## src/rtl/mc_ctrl_fsm.sv

```systemverilog
// Multicycle RV32I control FSM: sequences the shared-ALU datapath for
// addi/add/sub/beq/jal/lw/sw, with a timed req/ready memory handshake.
module mc_ctrl_fsm #(
   parameter int MEM_TIMEOUT = 16,
   parameter int CNT_W       = 5
) (
   input  logic        clk,
   input  logic        rstn,
   input  logic [31:0] instr,
   input  logic        zero,
   input  logic        mem_ready,
   output logic        mem_req,
   output logic        mem_we,
   output logic        iord,
   output logic        ir_we,
   output logic        pc_we,
   output logic        pc_src,
   output logic [1:0]  alu_src_a,
   output logic [1:0]  alu_src_b,
   output logic        alu_op,
   output logic        reg_we,
   output logic [1:0]  wb_sel,
   output logic        retire,
   output logic        illegal,
   output logic        bus_err,
   output logic [3:0]  state
);

   typedef enum logic [3:0] {
      FETCH    = 4'd0,
      DECODE   = 4'd1,
      EXEC_ALU = 4'd2,
      WB_ALU   = 4'd3,
      EXEC_BR  = 4'd4,
      EXEC_JAL = 4'd5,
      MEM_ADDR = 4'd6,
      MEM_RD   = 4'd7,
      MEM_WR   = 4'd8,
      WB_MEM   = 4'd9,
      TRAP     = 4'd15
   } st_t;

   localparam bit             TMO_EN   = (MEM_TIMEOUT > 0);
   localparam logic [CNT_W-1:0] TMO_LAST = CNT_W'(TMO_EN ? MEM_TIMEOUT - 1 : 0);

   st_t              st, st_nx;
   logic [CNT_W-1:0] cnt;
   logic             ill_q, berr_q, ill_set, berr_set;

   logic [6:0] op;
   logic [2:0] f3;
   logic [6:0] f7;
   assign op = instr[6:0];
   assign f3 = instr[14:12];
   assign f7 = instr[31:25];

   logic unused_instr;
   assign unused_instr = ^{instr[24:15], instr[11:7]};

   logic is_opi, is_opr, is_ld, is_st, dec_alu, dec_br, dec_jal, dec_mem;
   assign is_opi  = (op == 7'b0010011);
   assign is_opr  = (op == 7'b0110011);
   assign is_ld   = (op == 7'b0000011);
   assign is_st   = (op == 7'b0100011);
   assign dec_alu = (is_opi && f3 == 3'b000) ||
                    (is_opr && f3 == 3'b000 && (f7 == 7'b0000000 || f7 == 7'b0100000));
   assign dec_br  = (op == 7'b1100011) && (f3 == 3'b000);
   assign dec_jal = (op == 7'b1101111);
   assign dec_mem = (is_ld || is_st) && (f3 == 3'b010);

   // Waiting is derived from state directly so the timeout path has no
   // dependency on the request output it guards.
   logic mem_wait, tmo_hit;
   assign mem_wait = (st == FETCH || st == MEM_RD || st == MEM_WR) && !mem_ready;
   assign tmo_hit  = TMO_EN && mem_wait && (cnt == TMO_LAST);

   logic       c_mreq, c_mwe, c_iord, c_irwe, c_pcwe, c_pcsrc, c_aop, c_rwe, c_ret;
   logic [1:0] c_sa, c_sb, c_wb;

   always_comb begin
      st_nx    = st;
      ill_set  = 1'b0;
      berr_set = 1'b0;
      c_mreq   = 1'b0;
      c_mwe    = 1'b0;
      c_iord   = 1'b0;
      c_irwe   = 1'b0;
      c_pcwe   = 1'b0;
      c_pcsrc  = 1'b0;
      c_aop    = 1'b0;
      c_rwe    = 1'b0;
      c_ret    = 1'b0;
      c_sa     = 2'd0;
      c_sb     = 2'd0;
      c_wb     = 2'd0;
      case (st)
         FETCH: begin
            c_mreq = 1'b1;
            c_sb   = 2'd1;
            if (mem_ready) begin
               c_irwe = 1'b1;
               c_pcwe = 1'b1;
               st_nx  = DECODE;
            end else if (tmo_hit) begin
               st_nx    = TRAP;
               berr_set = 1'b1;
            end
         end
         DECODE: begin
            c_sa = 2'd1;
            c_sb = 2'd3;
            if (dec_alu)      st_nx = EXEC_ALU;
            else if (dec_br)  st_nx = EXEC_BR;
            else if (dec_jal) st_nx = EXEC_JAL;
            else if (dec_mem) st_nx = MEM_ADDR;
            else begin
               st_nx   = TRAP;
               ill_set = 1'b1;
            end
         end
         EXEC_ALU: begin
            c_sa  = 2'd2;
            c_sb  = is_opi ? 2'd2 : 2'd0;
            c_aop = is_opr && instr[30];
            st_nx = WB_ALU;
         end
         WB_ALU: begin
            c_rwe = 1'b1;
            c_ret = 1'b1;
            st_nx = FETCH;
         end
         EXEC_BR: begin
            c_sa    = 2'd2;
            c_aop   = 1'b1;
            c_pcwe  = zero;
            c_pcsrc = zero;
            c_ret   = 1'b1;
            st_nx   = FETCH;
         end
         EXEC_JAL: begin
            c_rwe   = 1'b1;
            c_wb    = 2'd2;
            c_pcwe  = 1'b1;
            c_pcsrc = 1'b1;
            c_ret   = 1'b1;
            st_nx   = FETCH;
         end
         MEM_ADDR: begin
            c_sa  = 2'd2;
            c_sb  = 2'd2;
            st_nx = is_ld ? MEM_RD : MEM_WR;
         end
         MEM_RD: begin
            c_mreq = 1'b1;
            c_iord = 1'b1;
            if (mem_ready) st_nx = WB_MEM;
            else if (tmo_hit) begin
               st_nx    = TRAP;
               berr_set = 1'b1;
            end
         end
         MEM_WR: begin
            c_mreq = 1'b1;
            c_mwe  = 1'b1;
            c_iord = 1'b1;
            if (mem_ready) begin
               c_ret = 1'b1;
               st_nx = FETCH;
            end else if (tmo_hit) begin
               st_nx    = TRAP;
               berr_set = 1'b1;
            end
         end
         WB_MEM: begin
            c_rwe = 1'b1;
            c_wb  = 2'd1;
            c_ret = 1'b1;
            st_nx = FETCH;
         end
         TRAP:    st_nx = TRAP;
         default: st_nx = TRAP;
      endcase
   end

   // Gate with rstn so FETCH cannot raise ir_we/pc_we/mem_req during reset.
   assign {mem_req, mem_we, iord, ir_we, pc_we, pc_src, alu_src_a, alu_src_b,
           alu_op, reg_we, wb_sel, retire} =
          rstn ? {c_mreq, c_mwe, c_iord, c_irwe, c_pcwe, c_pcsrc, c_sa, c_sb,
                  c_aop, c_rwe, c_wb, c_ret} : 15'd0;

   assign illegal = ill_q;
   assign bus_err = berr_q;
   assign state   = st;

   always_ff @(posedge clk or negedge rstn) begin
      if (!rstn) begin
         st     <= FETCH;
         cnt    <= '0;
         ill_q  <= 1'b0;
         berr_q <= 1'b0;
      end else begin
         st     <= st_nx;
         cnt    <= mem_wait ? cnt + 1'b1 : '0;
         ill_q  <= ill_q | ill_set;
         berr_q <= berr_q | berr_set;
      end
   end

endmodule

```

## config.mk

```make
export PLATFORM = ihp-sg13g2
export DESIGN_NAME = mc_ctrl_fsm
export DESIGN_NICKNAME = d
export VERILOG_FILES = /design/src/rtl/mc_ctrl_fsm.sv
export SDC_FILE = /design/constraint.sdc
export NUM_CORES = 1
export LEC_CHECK = 0
export BUFFER_PORTS_ARGS = -buffer_cell sg13g2_buf_2
export CELL_PAD_IN_SITES_DETAIL_PLACEMENT = 1
export CELL_PAD_IN_SITES_GLOBAL_PLACEMENT = 1
export CORE_MARGIN = 17
export CORE_UTILIZATION = 35
export DETAILED_ROUTE_END_ITERATION = 6
export HOLD_SLACK_MARGIN = 0.06
export MAX_ROUTING_LAYER = Metal4
export PLACE_DENSITY_LB_ADDON = 0.1
export SYNTH_ARGS = -nofsm -noshare
export SYNTH_HDL_FRONTEND = slang
export SYNTH_SLANG_ARGS = --single-unit
```

## constraint.sdc

```tcl
create_clock -name clk -period 1.2 [get_ports clk]
set_input_delay 0.06 -clock clk [delete_from_list [all_inputs] [get_ports clk]]
set_output_delay 0.06 -clock clk [all_outputs]
set_load 0.01 [all_outputs]
```

After elaboration in Yosys (flattened, before gate mapping). Cells that the tools add are included.

Register bits: 11. Logic and storage cells: 81. Input port bits: 36. Output and inout bits: 21.

Add/subtract/negate cells: 1. Reductions and logical operators: 22. Eq/ne operators: 18. Mux-type cells: 34. Bitwise logic cells: 2.

Operators by type and width (number): 4-bit two-way mux (9); 4-bit one-hot mux with 7 select lines (1); 7-bit by 6-bit equality test with 1-bit output, second input constant (3); 4-bit by 3-bit equality test with 1-bit output, second input constant (4); 15-bit two-way mux (1); 7-bit equality test, second input constant (2); 1-bit two-way mux (14); 3-bit OR reduction (3); 4-bit by 2-bit equality test with 1-bit output, second input constant (2); 4-bit equality test, second input constant (2); 1-bit logical AND (8); 2-bit one-hot mux with 2 select lines (2); 2-bit one-hot mux with 4 select lines (1); 7-bit by 2-bit equality test with 1-bit output, second input constant (1); 7-bit by 5-bit equality test with 1-bit output, second input constant (1); 7-bit zero test (1); 1-bit one-hot mux with 2 select lines (3); 5-bit by 1-bit adder with 5-bit output, second input constant (1); 5-bit by 4-bit equality test with 1-bit output, second input constant (1); 1-bit logical OR (5); 5-bit two-way mux (1); 4-bit by 1-bit equality test with 1-bit output, second input constant (1); 4-bit zero test (1); 4-bit OR reduction (1); 7 further kinds (8).

Longest topological paths before layout. Gate-level depths: netlist (run 1).

Depth in word-level cells: 9. Gate-level depth with buffers: 6. Gate-level depth less buffers: 5.

Worst setup path after synthesis (run 1). Ideal clock, no wire load.

Path kind: register to register. Start point: register st[2] (netlist: state[2]). End point: register berr_q (netlist: bus_err). Buffers on the path: 0. Required time: 1073 ps. Period minus slack after synthesis: 915 ps. Setup slack: 285 ps. Stages on the path, launching flop included: 6. Arrival: 788 ps. Library setup time: 127 ps. Path through: dfrbpq_1 -> nor2b_2 -> nand3_1 -> o21ai_1 -> nand2b_2 -> o21ai_1.

Longest elaborated chain between the ends: 9. Elaborated cells between the ends (all ways): 12. Classes of those cells: eq/ne (2); mux (3); bitwise (1); reduce/logical (6).

Ends and longest elaborated chain: start, declared (RTL line 46) `st_t st, st_nx;`; start signal, assigned (RTL line 202) `st <= st_nx;`; 4-bit by 3-bit equality test with 1-bit output or 4-bit zero test (tied branches) (RTL line 74, 96); 1-bit logical OR (2 in a row) (RTL line 74) `assign mem_wait = (st == FETCH || st == MEM_RD || st == MEM_WR) && !mem_ready;`; 1-bit logical AND (RTL line 74); 1-bit logical AND (RTL line 75) `assign tmo_hit = TMO_EN && mem_wait && (cnt == TMO_LAST);`; 1-bit two-way mux (RTL line 104, 157, 169); 1-bit two-way mux (RTL line 156) `if (mem_ready) st_nx = WB_MEM;`; 1-bit two-way mux *; 1-bit bitwise OR * (RTL line 205) `berr_q <= berr_q | berr_set;`; end signal, assigned (RTL line 205); end, declared (RTL line 48) `logic ill_q, berr_q, ill_set, berr_set;`.

Mark *: on every way between the ends. The rest lies on a longest branch, timed or not.

Worst setup path after layout (run 1).
Start point: register st[1] (netlist: state[1]). End point: output port retire.

Longest elaborated chain between the ends: 4. Elaborated cells between the ends (all ways): 8. Classes of those cells: eq/ne (5); mux (2); reduce/logical (1).

Ends and longest elaborated chain: 4-bit equality test (tied with other cells) (RTL line 96) `case (st)`; 4-bit OR reduction (no line); 1-bit one-hot mux with 2 select lines * (RTL line 96); 15-bit two-way mux * (RTL line 188) `rstn ? {c_mreq, c_mwe, c_iord, c_irwe, c_pcwe, c_pcsrc, c_sa, c_sb,`; end, declared (RTL line 23) `output logic retire,`.

Marks and branches as above.

==> results.md, run 1 <==
* Status: finished clean
* Switch Pwr at ~0.11 mW
* Metal3 GRT Util at 0.0926
* Register area share after synthesis at 0.295
* Mapped Avg Cell Area at approximately 13 sq um
* Final WL at 4710 microns
* Cell count after placement at ~180
* Antenna-violating nets left at 0
* Slew headroom at 0.911
* Gate power share at 0.086
* First-pass GRT wire length at 7730 microns
* Critical Path RT at 1.14 ns
* Final setup viols at 0
* Latest clock arrival within the worst-skew pair at 0.17 ns
* Port Buffer Count at between 40 and 50
* CP endpoint kind: primary output
* Flop2flop setup slack at roughly 0.18 ns
* Sw Ratio at 0.154
* Die X-Extent at 106 microns
* CP peak stage delay at between 0.2 and 0.25 ns
* Clk_skew at about 0.0020 ns
* Detailed placer's ending HPWL at 4010 microns
* Internal at approximately 0.59 mW
* Grt Metal2 use at 0.158
* Worst hold endpoint: cnt[4]
* Core area at 0.00487 sq mm
* Largest net degree at the start of global routing at 9
* TNS Setup at 0 ns
* H-tree depth at 1
* Launching point of the worst reg2reg path: state[2]
* Worst Tran Pin Value at roughly 0.22 ns
* Pwr per Cell Area at approximately 310 mW/mm^2
* Tmin final at roughly 1.1 ns
* Synth Instances at 138
* Post-synth cell types at 32
* Initial Util at 0.375
* CP Cell Sequence: buf_8 > buf_2 > xor2_1 > a22oi_1 > o21ai_1 > and2_1 > buf_2
* TritonCTS clock tree: built
* Area growth syn-to-layout at 23.3%
* GP Congestion at just over 0.7
* Hold slack at about 0.18 ns
* Fmax at roughly 880 MHz
* Top-Level Pins at 57
* Gr busiest metal: Metal2
* Worst path top cell family by delay: buffers and inverters
* Remaining global-route overflow at 0
* Yosys reg bits at 11
* Max-cap violations at 0
* Clock power share at 0.245
* Hold path cells at 3
* Final non-filler cell total at between 150 and 200
* Initial antenna violation count at 0
* Fin. Hold Viols at 0
* Flop pwr share at 0.670
* Max Root-Sink Buffers at 2
* Hold path startpoint: mem_ready
* WP data arrival at between 1 and 1.5 ns
* Total CTS buffers at 3
* Tap cells at 0
* Vias in the first global route at ~1,200
* Startpoint class of the critical path: flop
* Slew Limit Fails at 0
* Root Driver: buf_4
* Vias at around 1,100
* Clock Sinks at 11
* Period utilisation layout at 0.949
* Die H at around 110 microns
* Syn_nets at approximately 170
* Yosys warnings at 1
* Hold WC Path Type: in2reg
* Syn Std Cell Area at about 0.0018 sq mm
* Layout cell share with drive strength beyond 1 at 0.309
* RSZ-0062 raised after global routing: no
* Via-to-Cell Ratio at 5.83
* DIE AREA at about 0.011 sq mm
* Reg-to-Reg End: bus_err
* # rows at 18
* Buf+Inv Stages, Crit Path at 3
* Crit-path max FO at 7
* Post-Route Utilization at 0.463
* Drt initial violations at 35
* Setup CP Type: reg2out
* CTS Hold Bufs at 0
* GRT Total Usage at 0.0846
* P_leak at 154 nW
* DRT Pass-1 Iters at 4
* GR Util Metal4 at 0
* WL/cell at approximately 25 microns
* N_diodes at 0
* Reg2Reg Depth at 5
* Worst-path clk slew at approximately 0.040 ns
* DRC viols at 0
* Commonest non-fill, non-tap cell in the layout: buf_2
* Layout Nets at between 200 and 250
* Worst vdd ir at around 1300 uV
* CP max-delay cell: dfrbpq_2
* Highest-count cells in the layout ignoring fill and taps: 43 x buf_2, 17 x o21ai_1, 16 x nand2_1
* Cell repeated most along the worst path: buf_2
* Max-fanout violation count at 0
## metrics by stage
stage / total power [mW] / cell area (sq um) / setup slack, ns
6_report: 0.697 / 2250 / 0.0610
3_5_place_dp: 0.531 / 2150 / 0.171
3_3_place_gp: 0.528 / 2150 / 0.170
5_1_grt: 0.725 / 2250 / 0.00259
4_1_cts: 0.703 / 2200 / 0.0509
2_1_floorplan: 0.494 / 1830 / 0.285
## sequential cells by signal, summed over array words and instances (netlist names)
| register | count |
|---|---|
| illegal | 1 |
| cnt | 5 |
| bus_err | 1 |
| state | 4 |
## power by group through the flow
stage / combinational (mW) / clock [mW] / sequential (mW)
floorplan: 0.0224 / 0 / 0.472
CTS: 0.0598 / 0.178 / 0.466
global placement: 0.0568 / 0 / 0.471
global route: 0.0664 / 0.193 / 0.466
finish: 0.0598 / 0.170 / 0.467
detailed placement: 0.0598 / 0 / 0.471
## worst max path at each step
stage                  start       end  cells past startpoint
floorplan           state[2]   bus_err                      5
global placement    state[1]  state[3]                      6
detailed placement  state[1]  state[3]                      6
CTS                 state[1]    retire                      7
global route        state[1]    retire                      7
finish              state[1]    retire                      7
## final cells by class
type                            count  area [sq um]
Clock buffer                        3          43.5
Clock inverter                      1          5.44
Fill cell                         372          2610
Inverter                            6          34.5
Multi-Input combinational cell    111          1100
Sequential cell                    11           543
Timing Repair Buffer               59           523
## synth_stat cells
cell / n / area (sq um)
a21oi_1: 5 / 45.4
or2_1: 5 / 45.4
nand4_1: 3 / 32.7
dfrbpq_1: 11 / 539
nand2_1: 16 / 116
a22oi_1: 3 / 32.5
nor2b_1: 3 / 27.2
nand3_1: 6 / 54.4
and4_1: 3 / 43.5
nand3b_1: 5 / 63.5
or4_1: 2 / 29.0
or3_2: 1 / 14.5
buf_2: 1 / 9.07
nor2b_2: 1 / 12.7
nor4_2: 2 / 43.5
xnor2_1: 2 / 29.0
o21ai_1: 17 / 154
and3_1: 1 / 12.7
or3_1: 1 / 12.7
buf_4: 3 / 43.5
xor2_1: 3 / 43.5
nor4_1: 1 / 10.9
a21oi_2: 1 / 14.5
a221oi_1: 1 / 14.5
and2_1: 3 / 27.2
nor3_1: 5 / 45.4
buf_1: 2 / 14.5
nand2b_2: 1 / 14.5
inv_1: 6 / 32.7
nor2_1: 15 / 109
buf_8: 4 / 94.3
nand2b_1: 5 / 45.4
## per-layer routing
layer / routed length (microns) / up-vias
Metal4: 23 / 0
Metal1: - / 594
Metal5: 0 / -
Metal2: 2580 / 511
Metal3: 2110 / 8
## kinds of logic (layout without fill, tap and decap cells)
kind of cell,after synthesis,count (layout),synth area share
AOI/OAI and AO/OA,27,27,0.143
buffers and inverters,16,69,0.106
and+or+nand+nor,79,79,0.416
xor gates and xnor gates,5,5,0.0397
DFF,11,11,0.295
## timing repair
action	CTS	global route
gates resized for setup	2	5
setup endpoints to repair	2	3
setup buffers	0	5
pin swaps	0	1
## worst reg2reg max path, stage by stage, from the launching register on
cell and delay [ns]:
dfrbpq_1 0.23, nor2b_2 0.16, nand3_1 0.14, o21ai_1 0.10, nand2b_2 0.14, o21ai_1 0.12
Note: power is estimated with default switching activity, not from simulation.
==> run 2: changes to the inputs <==
--- a/config.mk
+++ b/config.mk
@@ -8,11 +8,11 @@
 export BUFFER_PORTS_ARGS = -buffer_cell sg13g2_buf_2
 export CELL_PAD_IN_SITES_DETAIL_PLACEMENT = 1
 export CELL_PAD_IN_SITES_GLOBAL_PLACEMENT = 1
+export CORE_ASPECT_RATIO = 0.75
 export CORE_MARGIN = 17
 export CORE_UTILIZATION = 35
 export DETAILED_ROUTE_END_ITERATION = 6
-export HOLD_SLACK_MARGIN = 0.06
-export MAX_ROUTING_LAYER = Metal4
+export HOLD_SLACK_MARGIN = 0.02
 export PLACE_DENSITY_LB_ADDON = 0.1
 export SYNTH_ARGS = -nofsm -noshare
 export SYNTH_HDL_FRONTEND = slang
==> results.md, run 2 (synthesis results as in run 1) <==
* Metal2 wire length at 2660 microns
* Final WS setup at roughly 0.1 ns
* Largest Register: cnt
* Routed Metal3 length at 2110 microns
* Buf+Inv Stages, Crit Path at 2
* Status: finished clean
* Remaining global-route overflow at 0
* Launching point of the worst reg2reg path: cnt[0]
* Max reg flops at 5
* Layout cell share with drive strength beyond 1 at 0.319
* Vias at 1,100
* H-tree depth at 1
* Reg2Reg Depth at 5
* Root Driver: buf_4
* Startpoint class of the critical path: flop
* WL/cell at about 26 microns
* Worst-path clk slew at ~0.040 ns
* Period utilisation layout at 0.914
* CTS Hold Bufs at 0
* Cell repeated most along the worst path: buf_2
* DRC viols at 0
* WP data arrival at 1.04 ns
* Highest-count cells in the layout ignoring fill and taps: 43 x buf_2, 17 x o21ai_1, 15 x nor2_1, 15 x nand2_1, 9 x buf_1
* Latest clock arrival within the worst-skew pair at between 0.15 and 0.2 ns
* Vias in the first global route at roughly 1,200
* P_leak at around 170 nW
* Register area at 544 sq um
* Largest net degree at the start of global routing at 9
* Die H at between 90 and 100 microns
* Via-to-Cell Ratio at ~6
* TNS Setup at 0 ns
* CP peak stage delay at between 0.2 and 0.25 ns
* Final setup viols at 0
* Slew headroom at 0.913
* GP Congestion at approximately 0.49
* Max Root-Sink Buffers at 2
* Metal4 Wirelength at 49 microns
* Post-CTS Setup Bufs at 0
* Crit path depth at 6
* Area growth syn-to-layout at 20.4%
* Hold WC Path Type: in2reg
* CP endpoint kind: primary output
* DRT Pass-1 Iters at 4
* Tap cells at 0
* Multi-input gate area at approximately 0.0011 sq mm
* CP Cell Sequence: buf_2 > nor2_1 > a22oi_1 > or2_1 > o21ai_1 > buf_2
* Layout Nets at approximately 220
* N_diodes at 0
* First-pass GRT wire length at between 7000 and 8000 microns
* RSZ-0062 raised after global routing: no
* Port Buffer Count at 41
* Fin. Hold Viols at 0
* Detailed placer's ending HPWL at between 4000 and 5000 microns
* Total CTS buffers at 3
* Worst Tran Pin Value at around 0.22 ns
* GRT Total Usage at 0.0593
* Top-Level Pins at 57
* Initial Util at 0.364
* Max-fanout violation count at 0
* Reg-to-Reg End: state[2]
* Initial antenna violation count at 0
* Worst vdd ir at around 3700 uV
* Final WL at about 4800 microns
* Drt initial violations at 59
* TritonCTS clock tree: built
* CTS resizes at 0
* Flop2flop setup slack at ~0.19 ns
* CP max-delay cell: dfrbpq_1
* Fillers at 387
* Setup CP Type: reg2out
* Commonest non-fill, non-tap cell in the layout: buf_2
* Crit-path max FO at 7
* Slew Limit Fails at 0
* Clk_skew at ~0.0028 ns
* Hold slack at 0.190 ns
* Core area at about 0.0050 sq mm
* Critical Path RT at between 1 and 1.5 ns
* DIE AREA at around 0.011 sq mm
* Clock Sinks at 11
* Antenna-violating nets left at 0
* CP startpoint: state[1]
* DP Worst Slack at 0.154 ns
* Worst path top cell family by delay: buffers and inverters
* Max-cap violations at 0
* Fmax at just over 900 MHz
* Setup crit end: alu_src_b[1]
* # rows at 16
* Tmin final at about 1.1 ns
* Pwr per Cell Area at between 300 and 400 mW/mm^2
* Die X-Extent at 117 microns
run 2: area by class of cell:
class,count,area share
timing repair buffer,53,0.214
clock buffer,3,0.0198
sequential,11,0.248
clock inverter,1,0.00248
multi-input combinational,111,0.501
inverter,6,0.0157
run 2: metrics by stage:
| step | cells | area [sq um] | utilization | power [mW] |
|---|---|---|---|---|
| finish | 185 | 2200 | 0.438 | 0.695 |
| global route | 185 | 2200 | 0.438 | 0.722 |
| CTS | 185 | 2180 | 0.433 | 0.702 |
| detailed placement | 181 | 2130 | 0.423 | 0.531 |
| global placement | 181 | 2130 | 0.423 | 0.528 |
| floorplan | 138 | 1830 | - | 0.494 |
run 2: worst min-delay path by stage:
stage              start       to  slack (ns)  cells after the start
5_1_grt        mem_ready   cnt[0]        0.20                      3
3_5_place_dp     illegal  illegal        0.28                      1
2_1_floorplan       rstn  bus_err        0.16                      0
6_report       mem_ready   cnt[0]        0.19                      3
4_1_cts        mem_ready   cnt[0]        0.18                      3
3_3_place_gp     bus_err  bus_err        0.27                      2
run 2: tightest hold or removal path: cells and delay by family:
kind,cells,cell delay (ns)
simple gates,2,0.17
buf+inv,1,0.09
run 2: report_power, final:
part           switching [mW]  internal, mW
Clock                  0.0734        0.0942
Sequential          0.0000723         0.467
Combinational          0.0316        0.0283
Total                   0.105         0.589
run 2: layer usage:
layer | vias to the layer above | part of all wire | track usage
Metal5 | - | 0 | 0
Metal2 | 513 | 0.55 | 0.149
Metal3 | 10 | 0.44 | 0.0949
Metal1 | 577 | - | -
Metal4 | 0 | 0.010 | 0
==> run 3: changes to the inputs <==
--- a/config.mk
+++ b/config.mk
@@ -14,6 +14,7 @@
 export DETAILED_ROUTE_END_ITERATION = 6
 export HOLD_SLACK_MARGIN = 0.02
 export PLACE_DENSITY_LB_ADDON = 0.1
+export RECOVER_POWER = 50
 export SYNTH_ARGS = -nofsm -noshare
 export SYNTH_HDL_FRONTEND = slang
 export SYNTH_SLANG_ARGS = --single-unit
==> results.md, run 3 (synthesis results as in run 1) <==
* Largest net degree at the start of global routing at 9
* Initial antenna violation count at 0
* Die H at ~97 microns
* First-pass GRT wire length at approximately 7700 microns
* Slew headroom at 0.913
* Fmax at 915 MHz
* CP Cell Sequence: buf_2 > nor2_1 > a22oi_1 > or2_1 > o21ai_1 > buf_2
* CP peak stage delay at roughly 0.23 ns
* Port Buffer Count at just over 40
* Total CTS buffers at 3
* Internal at roughly 0.6 mW
* Final setup viols at 0
* Tmin final at 1.09 ns
* Max-cap violations at 0
* Flop pwr share at 0.673
* Hold slack at roughly 0.19 ns
* Root Driver: buf_4
* Vias in the first global route at between 1,000 and 1,500
* Vias at between 1,000 and 1,500
* Cell repeated most along the worst path: buf_2
* Latest clock arrival within the worst-skew pair at roughly 0.17 ns
* N_diodes at 0
* Pwr per Cell Area at approximately 320 mW/mm^2
* CP max-delay cell: dfrbpq_1
* Hold WC Path Type: in2reg
* Commonest non-fill, non-tap cell in the layout: buf_2
* WL/cell at approximately 26 microns
* Switch Pwr at approximately 0.11 mW
* Final WL at approximately 4800 microns
* Antenna-violating nets left at 0
* Layout Nets at about 220
* Period utilisation layout at 0.911
* Area growth syn-to-layout at 19.4%
* Critical Path RT at ~1.1 ns
* Clock power share at 0.242
* Status: finished clean
* Die X-Extent at about 120 microns
* TritonCTS clock tree: built
* DRT Pass-1 Iters at 4
* Largest Register: cnt
* Worst-path clk slew at 0.04 ns
* Setup CP Type: reg2out
* Max reg flops at 5
* Highest-count cells in the layout ignoring fill and taps: 35 x buf_2, 17 x o21ai_1, 17 x buf_1
* Crit-path max FO at 7
* Drt initial violations at 60
* TNS Setup at 0 ns
* Clock Sinks at 11
* GP Congestion at between 0.4 and 0.5
* Via-to-Cell Ratio at 5.95
* Post-CTS Setup Bufs at 0
* Top-Level Pins at 57
* Sw Ratio at 0.151
* Gate power share at 0.086
* WP data arrival at about 1.0 ns
* Worst Tran Pin Value at ~0.22 ns
* CTS Hold Bufs at 0
* Slew Limit Fails at 0
* Detailed placer's ending HPWL at 4110 microns
* Remaining global-route overflow at 0
* Fin. Hold Viols at 0
* Initial Util at 0.364
* Core area at roughly 0.0050 sq mm
* Tap cells at 0
* DRC viols at 0
* Max Root-Sink Buffers at 2
* Fillers at between 300 and 400
* Layout cell share with drive strength beyond 1 at 0.270
* Max-fanout violation count at 0
* P_leak at 168 nW
* Worst vdd ir at between 2000 and 3000 uV
* RSZ-0062 raised after global routing: no
* CP endpoint kind: primary output
* # rows at 16
* GRT Total Usage at 0.0593
* Startpoint class of the critical path: flop
* Clk_skew at approximately 0.003 ns
* DIE AREA at ~0.011 sq mm
* H-tree depth at 1
## run 3: changes by cell type in the layout (fill, tap and decap cells not counted)
cell     change
buf_1        +8
nand2_1      +1
buf_2        -8
nand2_2      -1
## run 3: area by class of cell
type                       count  area [sq um]  area share
timing repair buffer          53           455       0.209
inverter                       6          34.5      0.0158
clock inverter                 1          5.44     0.00250
sequential                    11           544       0.250
clock buffer                   3          43.5      0.0200
multi-input combinational    111          1100       0.503
## run 3: worst max-delay path: cells and delay by family (launching register included)
family          cells  cell delay [ns]
buf+inv             2             0.25
simple gates        2             0.24
flops               1             0.23
compound gates      2             0.14
## run 3: worst paths after layout
check	slack [ns]	end	cells after the start	startpoint
setup / recovery	0.11	alu_src_b[1]	6	state[1]
hold / removal	0.19	cnt[0]	3	mem_ready
setup reg to reg	0.18	state[1]	5	cnt[0]
hold reg to reg	0.28	illegal	1	illegal
max in group asynchronous	0.55	illegal	3	rstn
min in group asynchronous	0.42	cnt[1]	2	rstn
## run 3: timing repair
action / 4_1_cts / 5_1_grt
gates resized for setup: 0 / 9
setup endpoints to repair: 0 / 5
endpoints found under the hold margin: 0 / 0
## run 3: power groups by stage
stage	Combinational (mW)	Clock [mW]	Sequential, mW
finish	0.0594	0.168	0.467
global route	0.0646	0.191	0.466
CTS	0.0597	0.177	0.466
detailed placement	0.0595	0	0.471
global placement	0.0571	0	0.471
floorplan	0.0224	0	0.472
## run 3: per-stage QoR
stage	instance area, sq um	instances	total power [mW]	util	worst slack, ns
6_report	2180	185	0.694	0.434	0.107
5_1_grt	2180	185	0.721	0.434	0.0251
4_1_cts	2180	185	0.702	0.433	0.0427
3_5_place_dp	2130	181	0.531	0.423	0.154
3_3_place_gp	2130	181	0.528	0.423	0.192
2_1_floorplan	1830	138	0.494	-	0.285
## run 3: metal layers
layer	GRT usage	wire length, microns	share of wire
Metal2	0.149	2630	0.55
Metal3	0.0949	2110	0.44
Metal4	0	50	0.010
Metal5	0	0	0
